$ cat src/rtl/spi_arb_pkg.sv
// spi_arb_pkg: shared arbiter FSM state encoding and index-width helper
package spi_arb_pkg;
  typedef enum logic [1:0] {IDLE, START, BUSY, ACK} state_t;
  function automatic int idx_w(input int n);
    return (n > 1) ? $clog2(n) : 1;
  endfunction
endpackage

$ cat src/rtl/spi_arbiter_rr_picker.sv
// rr_picker: combinational round-robin pick of the first set req bit above last, wrapping (req,last -> valid,winner)
module rr_picker #(
  parameter int N_REQ = 2,
  parameter int IW = 1
) (
  input  logic [N_REQ-1:0] req,
  input  logic [IW-1:0]    last,
  output logic             valid,
  output logic [IW-1:0]    winner
);
  logic [N_REQ-1:0] hi, pool;
  always_comb begin
    hi = '0;
    for (int i = 0; i < N_REQ; i++) hi[i] = i > int'(last);
    pool = |(req & hi) ? req & hi : req;
    winner = '0;
    for (int i = N_REQ - 1; i >= 0; i--) if (pool[i]) winner = IW'(i);
  end
  assign valid = |req;
endmodule

$ cat src/rtl/spi_arbiter.sv
// spi_arbiter: round-robin share of one SPI master (req/req_tx in; gnt/ack/err/rx_data out; spi_ready/done/rx in, spi_start/tx out)
module spi_arbiter
  import spi_arb_pkg::*;
#(
  parameter int N_REQ = 2,
  parameter int DATA_W = 8,
  parameter int TIMEOUT_CYC = 1024
) (
  input  logic                    clk,
  input  logic                    rst,
  input  logic [N_REQ-1:0]        req,
  input  logic [N_REQ*DATA_W-1:0] req_tx,
  output logic [N_REQ-1:0]        gnt,
  output logic [N_REQ-1:0]        ack,
  output logic                    err,
  output logic [DATA_W-1:0]       rx_data,
  input  logic                    spi_ready,
  output logic                    spi_start,
  output logic [DATA_W-1:0]       spi_tx,
  input  logic                    spi_done,
  input  logic [DATA_W-1:0]       spi_rx
);
  localparam int IW = idx_w(N_REQ);
  localparam int CW = $clog2(TIMEOUT_CYC);
  state_t state, state_n;
  logic [IW-1:0] idx, last, win;
  logic [CW-1:0] cnt;
  logic [DATA_W-1:0] tx_sel;
  logic [N_REQ-1:0] sel;
  logic valid, err_q, timeout;
  rr_picker #(.N_REQ(N_REQ), .IW(IW)) u_pick (
    .req(req),
    .last(last),
    .valid(valid),
    .winner(win)
  );
  always_comb begin
    tx_sel = '0;
    for (int i = 0; i < N_REQ; i++) if (win == IW'(i)) tx_sel = req_tx[i*DATA_W +: DATA_W];
  end
  assign timeout = cnt == CW'(TIMEOUT_CYC - 1);
  assign sel = N_REQ'(1) << idx;
  assign gnt = (state != IDLE) ? sel : '0;
  assign ack = (state == ACK) ? sel : '0;
  assign err = (state == ACK) && err_q;
  assign spi_start = state == START;
  always_comb
    state_n = (state == IDLE)  ? ((valid && spi_ready) ? START : IDLE) :
              (state == START) ? BUSY :
              (state == BUSY)  ? ((spi_done || timeout) ? ACK : BUSY) : IDLE;
  always_ff @(posedge clk) state <= rst ? IDLE : state_n;
  always_ff @(posedge clk) begin
    if (rst) begin
      idx <= '0;
      last <= IW'(N_REQ - 1);
      cnt <= '0;
      spi_tx <= '0;
      rx_data <= '0;
      err_q <= 1'b0;
    end else begin
      if (state == IDLE && valid && spi_ready) begin
        idx <= win;
        spi_tx <= tx_sel;
      end
      if (state == START) cnt <= '0;
      if (state == BUSY) begin
        cnt <= cnt + 1'b1;
        if (spi_done) begin
          rx_data <= spi_rx;
          err_q <= 1'b0;
        end else if (timeout) begin
          rx_data <= '0;
          err_q <= 1'b1;
        end
      end
      if (state == ACK) last <= idx;
    end
  end
endmodule
$ cat config.mk
export PLATFORM = asap7
export DESIGN_NAME = spi_arbiter
export DESIGN_NICKNAME = d
export VERILOG_FILES = /design/src/rtl/spi_arb_pkg.sv /design/src/rtl/spi_arbiter_rr_picker.sv /design/src/rtl/spi_arbiter.sv
export SDC_FILE = /design/constraint.sdc
export NUM_CORES = 1
export LEC_CHECK = 0
export ABC_AREA = 1
export BUFFER_PORTS_ARGS = -buffer_cell BUFx4_ASAP7_75t_R
export CAP_MARGIN = 10
export CORE_ASPECT_RATIO = 2
export CORE_MARGIN = 1
export CORE_UTILIZATION = 35
export CORNER = TC
export DETAILED_ROUTE_END_ITERATION = 10
export GPL_ROUTABILITY_DRIVEN = 1
export SETUP_SLACK_MARGIN = 40.0
export SKIP_CTS_REPAIR_TIMING = 1
export SLEW_MARGIN = 10
export SYNTH_ARGS = -nofsm -noshare
export SYNTH_HDL_FRONTEND = slang
export SYNTH_HIERARCHICAL = 1
export SYNTH_MINIMUM_KEEP_SIZE = 0
export SYNTH_SLANG_ARGS = --single-unit
$ cat constraint.sdc
# times in ps, capacitances in fF
create_clock -name clk -period 427 [get_ports clk]
set_input_delay 42.7 -clock clk [delete_from_list [all_inputs] [get_ports clk]]
set_output_delay 42.7 -clock clk [all_outputs]
set_load 2 [all_outputs]
==> results of run 1 <==
==> cells in the mapped netlist (all sizes together) <==
cell    number  area [sq um]
OR4          1         0.117
NOR3         2         0.321
BUF          7         0.671
AOI22        1         0.146
OR2          1        0.0875
OA21        10          1.02
OR3          1        0.0875
AOI21       23          2.68
AO21        14          1.22
NOR2        17          1.60
AND4         1         0.102
NAND3        3         0.612
AND2        10         0.875
AOI211       1         0.175
OA211        2         0.233
INV         34          1.56
AOI221       1         0.204
DFFHQN      31          9.04
AND3         5         0.437
OAI21        3         0.350
OA22         1         0.146
NAND2       25          2.25
==> logic make-up after synthesis <==
logic type / share of synthesized area [%]
DFF: 37.8
AOI/OAI and AO/OA: 25.8
and+or+nand+nor: 27.1
buffers and inverters: 9.32
==> power by group through the flow <==
stage / clock, mW / sequential, mW / combinational (mW)
after CTS: 0.0677 / 0.0954 / 0.0408
after detailed placement: 0 / 0.0989 / 0.0407
final: 0.0662 / 0.0954 / 0.0403
after global placement: 0 / 0.0988 / 0.0407
after global routing: 0.0703 / 0.0956 / 0.0426
after floorplan: 0 / 0.0985 / 0.0262
==> layout make-up <==
class	count	area (sq um)
Timing Repair Buffer	51	5.21
Clock inverter	1	0.0729
Inverter	34	1.56
Multi-Input combinational cell	122	12.7
Tap cell	86	2.51
Fill cell	390	35.2
Clock buffer	7	0.831
Sequential cell	31	9.04
==> registers in the layout, indices dropped and copies added (netlist names) <==
name     flops
cnt         10
rx_data      8
spi_tx       8
state        2
err_q        1
idx          1
last         1
==> per-stage QoR <==
stage	worst slack, ps	power, mW	cells
after detailed placement	149	0.140	324
final	150	0.202	332
after floorplan	201	0.125	194
after CTS	148	0.204	332
after global routing	138	0.208	332
after global placement	155	0.140	324
==> how the worst max path moves through the flow <==
| stage | end | slack (ps) | from |
|---|---|---|---|
| after detailed placement | rx_data[5]$_SDFFE_PP0P_ | 149 | state[1]$_SDFF_PP0_ |
| after floorplan | rx_data[0]$_SDFFE_PP0P_ | 201 | state[1]$_SDFF_PP0_ |
| after global routing | rx_data[0]$_SDFFE_PP0P_ | 138 | state[1]$_SDFF_PP0_ |
| after CTS | rx_data[0]$_SDFFE_PP0P_ | 148 | state[1]$_SDFF_PP0_ |
| final | ack[1] | 150 | state[0]$_SDFF_PP0_ |
| after global placement | rx_data[5]$_SDFFE_PP0P_ | 155 | state[1]$_SDFF_PP0_ |
==> worst max-delay path, stage by stage, from the launching register on <==
cell,delay [ps]
DFFHQNx1,77
INVx1,38
AND3x1,36
BUFx4,28
==> cells in the final DEF (no fill, tap or decap), drive strengths merged <==
| master | Yosys | routed |
|---|---|---|
| AND4 | 1 | 1 |
| NAND3 | 3 | 3 |
| AOI211 | 1 | 1 |
| AND3 | 5 | 5 |
| OR2 | 1 | 1 |
| OA22 | 1 | 1 |
| INV | 34 | 35 |
| OA21 | 10 | 10 |
| AND2 | 10 | 10 |
| OR3 | 1 | 1 |
| BUF | 7 | 58 |
| OAI21 | 3 | 3 |
| OR4 | 1 | 1 |
| AOI21 | 23 | 23 |
| AO21 | 14 | 14 |
| AOI22 | 1 | 1 |
| NOR2 | 17 | 17 |
| NOR3 | 2 | 2 |
| NAND2 | 25 | 25 |
| AOI221 | 1 | 1 |
| OA211 | 2 | 2 |
| DFFHQN | 31 | 31 |
==> routing by layer <==
| metal | part of all wire, % | vias to the layer above | track usage, % |
|---|---|---|---|
| M4 | 10 | 25 | 2.59 |
| M3 | 45 | 73 | 9.58 |
| M7 | 0 | - | 0 |
| M2 | 39 | 881 | 11.2 |
| M1 | - | 719 | - |
| M6 | 0 | 0 | 0 |
| M5 | 4.9 | 0 | 2.75 |
==> results_dict.tcl, run 1 <==
set metrics [dict create \
    status "finished, final reports clean" \
    clkTransAtPathRegs_ps 21 \
    clock_sinks 31 \
    areaGrowthSynthToFinish_pct 33.2 \
    switching_share_pct 26.4 \
    drive_gt1_share_pct 37.0 \
    min_path_cells 3 \
    fmax_ghz 3.61 \
    pwr-share-comb_pct 20.0 \
    crit_type "reg -> out" \
    initial_core_util_pct 35.7 \
    irDropWorstVdd_mv 3.55 \
    required_ps 384 \
    rrSetupSlack_ps 150 \
    path_max_fanout 6 \
    min_to "rx_data[2]$_SDFFE_PP0P_" \
    cts-htree-levels 2 \
    critical_path_arrival_ps 235 \
    wl_m4_um 45 \
    gp_congestion 0.506 \
    rsz0062_at_grt "false" \
    num_rows 43 \
    cts_buffer_depth 2 \
    finalClockSkew_ps 3.37 \
    route.antenna.remaining_nets 0 \
    m2_length_um 169 \
    crit-reg2reg-launch "state[1]$_SDFF_PP0_" \
    grt_max_degree 27 \
    pwr-share-clk_pct 32.8 \
    grt_pass1_vias 1749 \
    period_needed_ps 277 \
    io_pins 52 \
    dr.pass1.iters 2 \
    placed_cell_area_sq_um 31.0 \
    finalSetupViolCount 0 \
    drtIter0Drc 51 \
    finalCritPeriodShare_pct 64.9 \
    syn_area_sq_um 23.9 \
    min_path_type "in -> reg" \
    wl_per_cell_um 1.30 \
    tightest_slew_ps 112 \
    globalRouteOverflowTotal 0 \
    ys_seq_elements 31 \
    fin_util_pct 47.5 \
    via_count 1698 \
    maxSlewHeadroom_pct 64.9 \
    grt_pass1_wl_um 738 \
    cts_buffers 5 \
    fin_area_sq_um 31.9 \
    fp.dieArea_sq_um 107 \
    yosys.cell_types.count 29 \
    fin_tns_setup_ps 0 \
    layout.nets 275 \
    cts_root_buf "BUFx4" \
    n_antenna_cell 0 \
    power_leakage_nw 28.4 \
    m3_length_um 195 \
    ys_seq_area_share_pct 37.8 \
    die_y_um 13.7 \
    yosys_warnings 33 \
    drc_errors 0 \
    intPower_mw 0.149 \
    grt_usage_pct 5.26 \
    syn-num-nets 224 \
    clk_latency_ps 54 \
    final_hold_viol_count 0 \
    startpoint_type "flip-flop" \
    min-delay-start "spi_rx[2]" \
    numPortBuffers 51 \
    drt_wl_total_um 432 \
    syn_inst 194 \
    avgSynthCellArea_sq_um 0.123 \
    cts_tree "done" \
    netSwitchingPower_mw 0.0533 \
    die_w_um 7.85 \
    finalMaxSlewViolations 0 \
    seqPwrFrac_pct 47.3 \
    r2r_cells 5 \
    vias_per_cell 5.11 \
    hold_ws_ps 18.6 \
    core_sq_um 67.1 \
    power_density_nw_per_um2 6330 \
    dpl.hpwl_um 335 \
    crit_path_end_kind "primary output" \
    r2r-end "rx_data[7]$_SDFFE_PP0P_" \
    maxCapViolCount 0 \
]
No activity file was read; power rests on OpenSTA's default activity.
==> run 2, diff against run 1 <==
Clock period 427 ps to 240 ps, I/O delays scaled along.
==> results_dict.tcl, run 2 (synthesized netlist as in run 1, its figures left out) <==
set metrics [dict create \
    finalMaxSlewViolations 0 \
    min_path_type "in -> reg" \
    slowest_stage "DFFHQNx2" \
    fmax_ghz 4.19 \
    dpl.hpwl_um 345 \
    grt_usage_pct 5.41 \
    areaGrowthSynthToFinish_pct 54.1 \
    seqPwrFrac_pct 44.2 \
    irDropWorstVdd_mv 6.13 \
    grt_max_degree 20 \
    maxSlewHeadroom_pct 77.9 \
    power_leakage_nw 37.5 \
    top_layer "M5" \
    maxCapViolCount 0 \
    crit_path_end_kind "primary output" \
    numPortBuffers 51 \
    tightest_slew_ps 70.8 \
    clkTransAtPathRegs_ps 21 \
    clk_latency_ps 54 \
    die_y_um 13.7 \
    globalRouteOverflowTotal 0 \
    cts_buffers 5 \
    startpoint_type "flip-flop" \
    n_antenna_cell 0 \
    required_ps 216 \
    slowest_delay_ps 75 \
    intPower_mw 0.281 \
    cts_tree "done" \
    finalCritPeriodShare_pct 99.4 \
    fin_total_pwr_mw 0.384 \
    top_register "cnt" \
    path_cells "INVx4 > BUFx6f > AND3x1 > BUFx4f" \
    m2_length_um 183 \
    path_max_fanout 5 \
    num_rows 43 \
    dr.pass1.iters 2 \
    grt_pass1_vias 1672 \
    layout.nets 311 \
    largest_reg_flops 10 \
    switching_share_pct 26.7 \
    pwr-share-comb_pct 25.0 \
    reg_top3 "cnt: 10 flops, rx_data: 8 flops, spi_tx: 8 flops" \
    power_density_nw_per_um2 10400 \
    critical_path_arrival_ps 215 \
    gp_congestion 0.499 \
    min_path_cells 2 \
    crit-reg2reg-launch "state[0]$_SDFF_PP0_" \
    fp.dieArea_sq_um 107 \
    r2r_cells 7 \
    final_hold_viol_count 0 \
    die_w_um 7.85 \
    crit_type "reg -> out" \
    route.antenna.remaining_nets 0 \
    r2r-end "cnt[9]$_SDFFE_PP0P_" \
    fillCellCount 354 \
    status "finished, final reports clean" \
    clock_sinks 31 \
    drtIter0Drc 20 \
    rsz0062_at_grt "true" \
    drc_errors 0 \
    pwr-share-clk_pct 30.9 \
    vias_per_cell 5.02 \
    period_needed_ps 239 \
    min_to "rx_data[7]$_SDFFE_PP0P_" \
    m3_length_um 230 \
    core_sq_um 67.1 \
    io_pins 52 \
    wl_per_cell_um 1.32 \
    min-delay-start "rst" \
    cts_root_buf "BUFx4" \
    via_count 1849 \
    cts-htree-levels 2 \
    rrSetupSlack_ps 7 \
    grt_pass1_wl_um 744 \
    finalClockSkew_ps 2.95 \
    drt_wl_total_um 486 \
    finalSetupViolCount 0 \
    final_common_cell "BUFx4" \
    setup_slack_ps 1.43 \
    netSwitchingPower_mw 0.102 \
    cts_buffer_depth 2 \
    mostFrequentLayoutCells "52 x BUFx4, 29 x DFFHQNx1, 28 x INVx1" \
    drive_gt1_share_pct 52.1 \
    initial_core_util_pct 35.7 \
    wl_m4_um 48 \
    dp_slack_ps 13.9 \
]
[run 2: changes by cell type in the layout (fill, tap and decap cells not counted), moves of 3 or more]
cell,before,now
BUFx2,0,9
BUFx6f,0,12
NOR2x1,15,10
NAND2x2,1,8
BUFx4f,1,4
INVx1,31,28
BUFx3,0,16
NAND2x1,24,17
NOR2x2,2,7
BUFx4,56,52
[run 2: per-layer routing]
| metal | up-vias | GRT usage, % |
|---|---|---|
| M7 | - | 0 |
| M6 | 0 | 0 |
| M5 | 0 | 2.79 |
| M4 | 22 | 2.59 |
| M3 | 79 | 9.50 |
| M2 | 958 | 12.0 |
| M1 | 790 | - |
[run 2: final cells by class]
class | instances | area [sq um] | area share, %
clock inverter | 1 | 0.0729 | 0.198
tap | 86 | 2.51 | 6.80
multi-input combinational | 122 | 13.8 | 37.4
timing repair buffer | 87 | 8.95 | 24.3
clock buffer | 7 | 0.831 | 2.25
sequential | 31 | 9.07 | 24.6
inverter | 34 | 1.68 | 4.54
[run 2: critical path, delay by kind of cell (launching register included)]
kind                   cells  cell delay, ps
flip-flops                 1              75
AND/OR/NAND/NOR            1              26
buffers and inverters      3              58
[run 2: stage by stage]
stage | area [sq um] | hold slack (ps) | TNS, ps | std cells | util, %
2_1_floorplan | 23.9 | 33.6 | 0 | 194 | -
3_3_place_gp | 31.5 | 52.8 | 0 | 329 | 46.9
3_5_place_dp | 31.5 | 53.7 | 0 | 329 | 46.9
4_1_cts | 32.4 | -0.593 | -61.1 | 337 | 48.3
5_1_grt | 36.9 | 3.32 | -5.86 | 368 | 55.0
6_report | 36.9 | 3.36 | 0 | 368 | 55.0
[run 2: worst max-delay path by stage]
stage / startpoint / slack (ps) / end / cells after the start
finish: state[1]$_SDFF_PP0_ / 1 / ack[0] / 4
global route: state[1]$_SDFF_PP0_ / -2 / ack[0] / 4
CTS: state[0]$_SDFF_PP0_ / -20 / ack[1] / 3
detailed placement: state[1]$_SDFF_PP0_ / 14 / cnt[4]$_SDFFE_PP0P_ / 6
global placement: state[0]$_SDFF_PP0_ / 17 / spi_tx[5]$_SDFFE_PP0P_ / 3
floorplan: state[1]$_SDFF_PP0_ / 16 / rx_data[0]$_SDFFE_PP0P_ / 7
[run 2: power by group through the flow]
| stage | Sequential, mW | Clock (mW) | Combinational, mW |
|---|---|---|---|
| floorplan | 0.175 | 0 | 0.0467 |
| global placement | 0.176 | 0 | 0.0748 |
| detailed placement | 0.176 | 0 | 0.0748 |
| CTS | 0.170 | 0.121 | 0.0751 |
| global route | 0.170 | 0.125 | 0.100 |
| finish | 0.170 | 0.118 | 0.0959 |
==> run 3, diff against run 2 <==
Settings changed: BUFFER_PORTS_ARGS -buffer_cell BUFx4_ASAP7_75t_R to -buffer_cell BUFx2_ASAP7_75t_R.
Clock period 240 ps to 200 ps, I/O delays scaled along.
==> results_dict.tcl, run 3 (synthesized netlist as in run 1, its figures left out) <==
set metrics [dict create \
    cts_root_buf "BUFx4" \
    grt_max_degree 20 \
    n_antenna_cell 0 \
    dr.pass1.iters 3 \
    largest_reg_flops 10 \
    intPower_mw 0.345 \
    cts_buffer_depth 2 \
    seqCellArea_sq_um 9.05 \
    route.antenna.remaining_nets 0 \
    fin_util_pct 58.1 \
    grt_usage_pct 5.56 \
    crit_start "state[0]$_SDFF_PP0_" \
    min-delay-start "rst" \
    maxCapViolCount 0 \
    path_cells "BUFx6f > INVx5 > AND3x4 > BUFx6f" \
    slowest_stage "DFFHQNx2" \
    critical_path_arrival_ps 213 \
    wl_per_cell_um 1.29 \
    die_w_um 7.85 \
    fin_total_pwr_mw 0.474 \
    critPathMostFrequentCell "BUFx6f" \
    setup_slack_ps -33.2 \
    min_path_type "in -> reg" \
    pwr-share-clk_pct 30.0 \
    top_register "cnt" \
    vias_per_cell 4.91 \
    maxSlewHeadroom_pct 73.5 \
    finalSetupViolCount 36 \
    core_sq_um 67.1 \
    endpoint "ack[1]" \
    drt_wl_total_um 513 \
    drive_gt1_share_pct 58.5 \
    r2r-end "cnt[5]$_SDFFE_PP0P_" \
    seqPwrFrac_pct 42.7 \
    crit-reg2reg-launch "state[1]$_SDFF_PP0_" \
    grt_pass1_wl_um 778 \
    crit_path_end_kind "primary output" \
    final_hold_viol_count 0 \
    globalRouteOverflowTotal 0 \
    numPortBuffers 51 \
    final_common_cell "BUFx3" \
    gp_congestion 0.516 \
    status "finished with violations" \
    grt_pass1_vias 1826 \
    areaGrowthSynthToFinish_pct 62.8 \
    reg_top3 "cnt: 10 flops, rx_data: 8 flops, spi_tx: 8 flops" \
    drc_errors 0 \
    startpoint_type "flip-flop" \
    finalMaxSlewViolations 0 \
    tightest_slew_ps 84.7 \
    clk_latency_ps 54 \
    fillCellCount 371 \
    crit_type "reg -> out" \
    power_density_nw_per_um2 12200 \
    finalCritPeriodShare_pct 117 \
    hold_ws_ps 2.87 \
    power_leakage_nw 42.7 \
    rsz0062_at_grt "true" \
    clock_sinks 31 \
    drtIter0Drc 31 \
    fin_area_sq_um 39.0 \
    die_y_um 13.7 \
    fp.dieArea_sq_um 107 \
    fmax_ghz 4.29 \
    initial_core_util_pct 35.7 \
    multi_input_area_sq_um 13.7 \
    rrSetupSlack_ps -28 \
    period_needed_ps 233 \
    cts_tree "done" \
    pwr-share-comb_pct 27.3 \
    final_cells 397 \
    required_ps 180 \
    clkTransAtPathRegs_ps 21 \
    dpl.hpwl_um 378 \
    irDropWorstVdd_mv 6.97 \
    layout.nets 340 \
    finalClockSkew_ps 2.82 \
    placed_cell_area_sq_um 32.5 \
    path_max_fanout 6 \
    cts_buffers 5 \
    netSwitchingPower_mw 0.129 \
    via_count 1951 \
    io_pins 52 \
    switching_share_pct 27.2 \
    violations "setup timing" \
    slowest_delay_ps 74 \
    r2r_cells 9 \
    cts-htree-levels 2 \
    num_rows 43 \
    dp.cells 356 \
    mostFrequentLayoutCells "54 x BUFx3, 38 x BUFx2, 30 x DFFHQNx1" \
]
run 3: cell count changes in the layout (fill, tap and decap cells not counted), sizes merged:
| cell | change |
|---|---|
| BUF | +29 |
run 3: metal layers:
| layer | wire length (um) | vias up | share of wire, % | global-route usage, % |
|---|---|---|---|---|
| M6 | 0 | 0 | 0 | 0 |
| M5 | 21 | 0 | 4.1 | 2.48 |
| M4 | 52 | 22 | 10 | 2.99 |
| M3 | 257 | 92 | 50 | 10.8 |
| M7 | 0 | - | 0 | 0 |
| M2 | 181 | 989 | 35 | 11.1 |
| M1 | - | 848 | - | - |
run 3: power groups by stage:
stage / combinational [mW] / clock (mW) / sequential (mW)
floorplan: 0.0561 / 0 / 0.211
global placement: 0.0904 / 0 / 0.210
detailed placement: 0.0910 / 0 / 0.210
CTS: 0.0912 / 0.145 / 0.203
global route: 0.135 / 0.153 / 0.203
finish: 0.129 / 0.142 / 0.202
run 3: layout make-up:
class,instances,share of cell area (%)
clock buffers,7,2.13
clock inverters,1,0.187
inverters,34,4.64
multi-input cells,122,35.2
flip-flops and latches,31,23.2
well taps,86,6.43
repair buffers,116,28.1
run 3: worst max-delay path, delay by kind of cell (launching register included):
family | cells | cell delay (ps)
buf+inv | 3 | 57
flops | 1 | 74
simple gates | 1 | 27
run 3: worst min path at each step:
stage	slack (ps)	endpoint	cells past startpoint
detailed placement	49	rx_data[6]$_SDFFE_PP0P_	3
floorplan	30	rx_data[0]$_SDFFE_PP0P_	2
finish	3	state[0]$_SDFF_PP0_	2
CTS	-12	rx_data[6]$_SDFFE_PP0P_	3
global placement	49	rx_data[3]$_SDFFE_PP0P_	3
global route	2	state[0]$_SDFF_PP0_	2
run 3: stage by stage:
stage                     setup TNS, ps  setup slack (ps)
after global placement             -202             -10.5
after global routing               -964             -39.5
after floorplan                    -452             -23.4
final                              -705             -33.2
after detailed placement           -279             -13.9
after CTS                          -470             -54.2
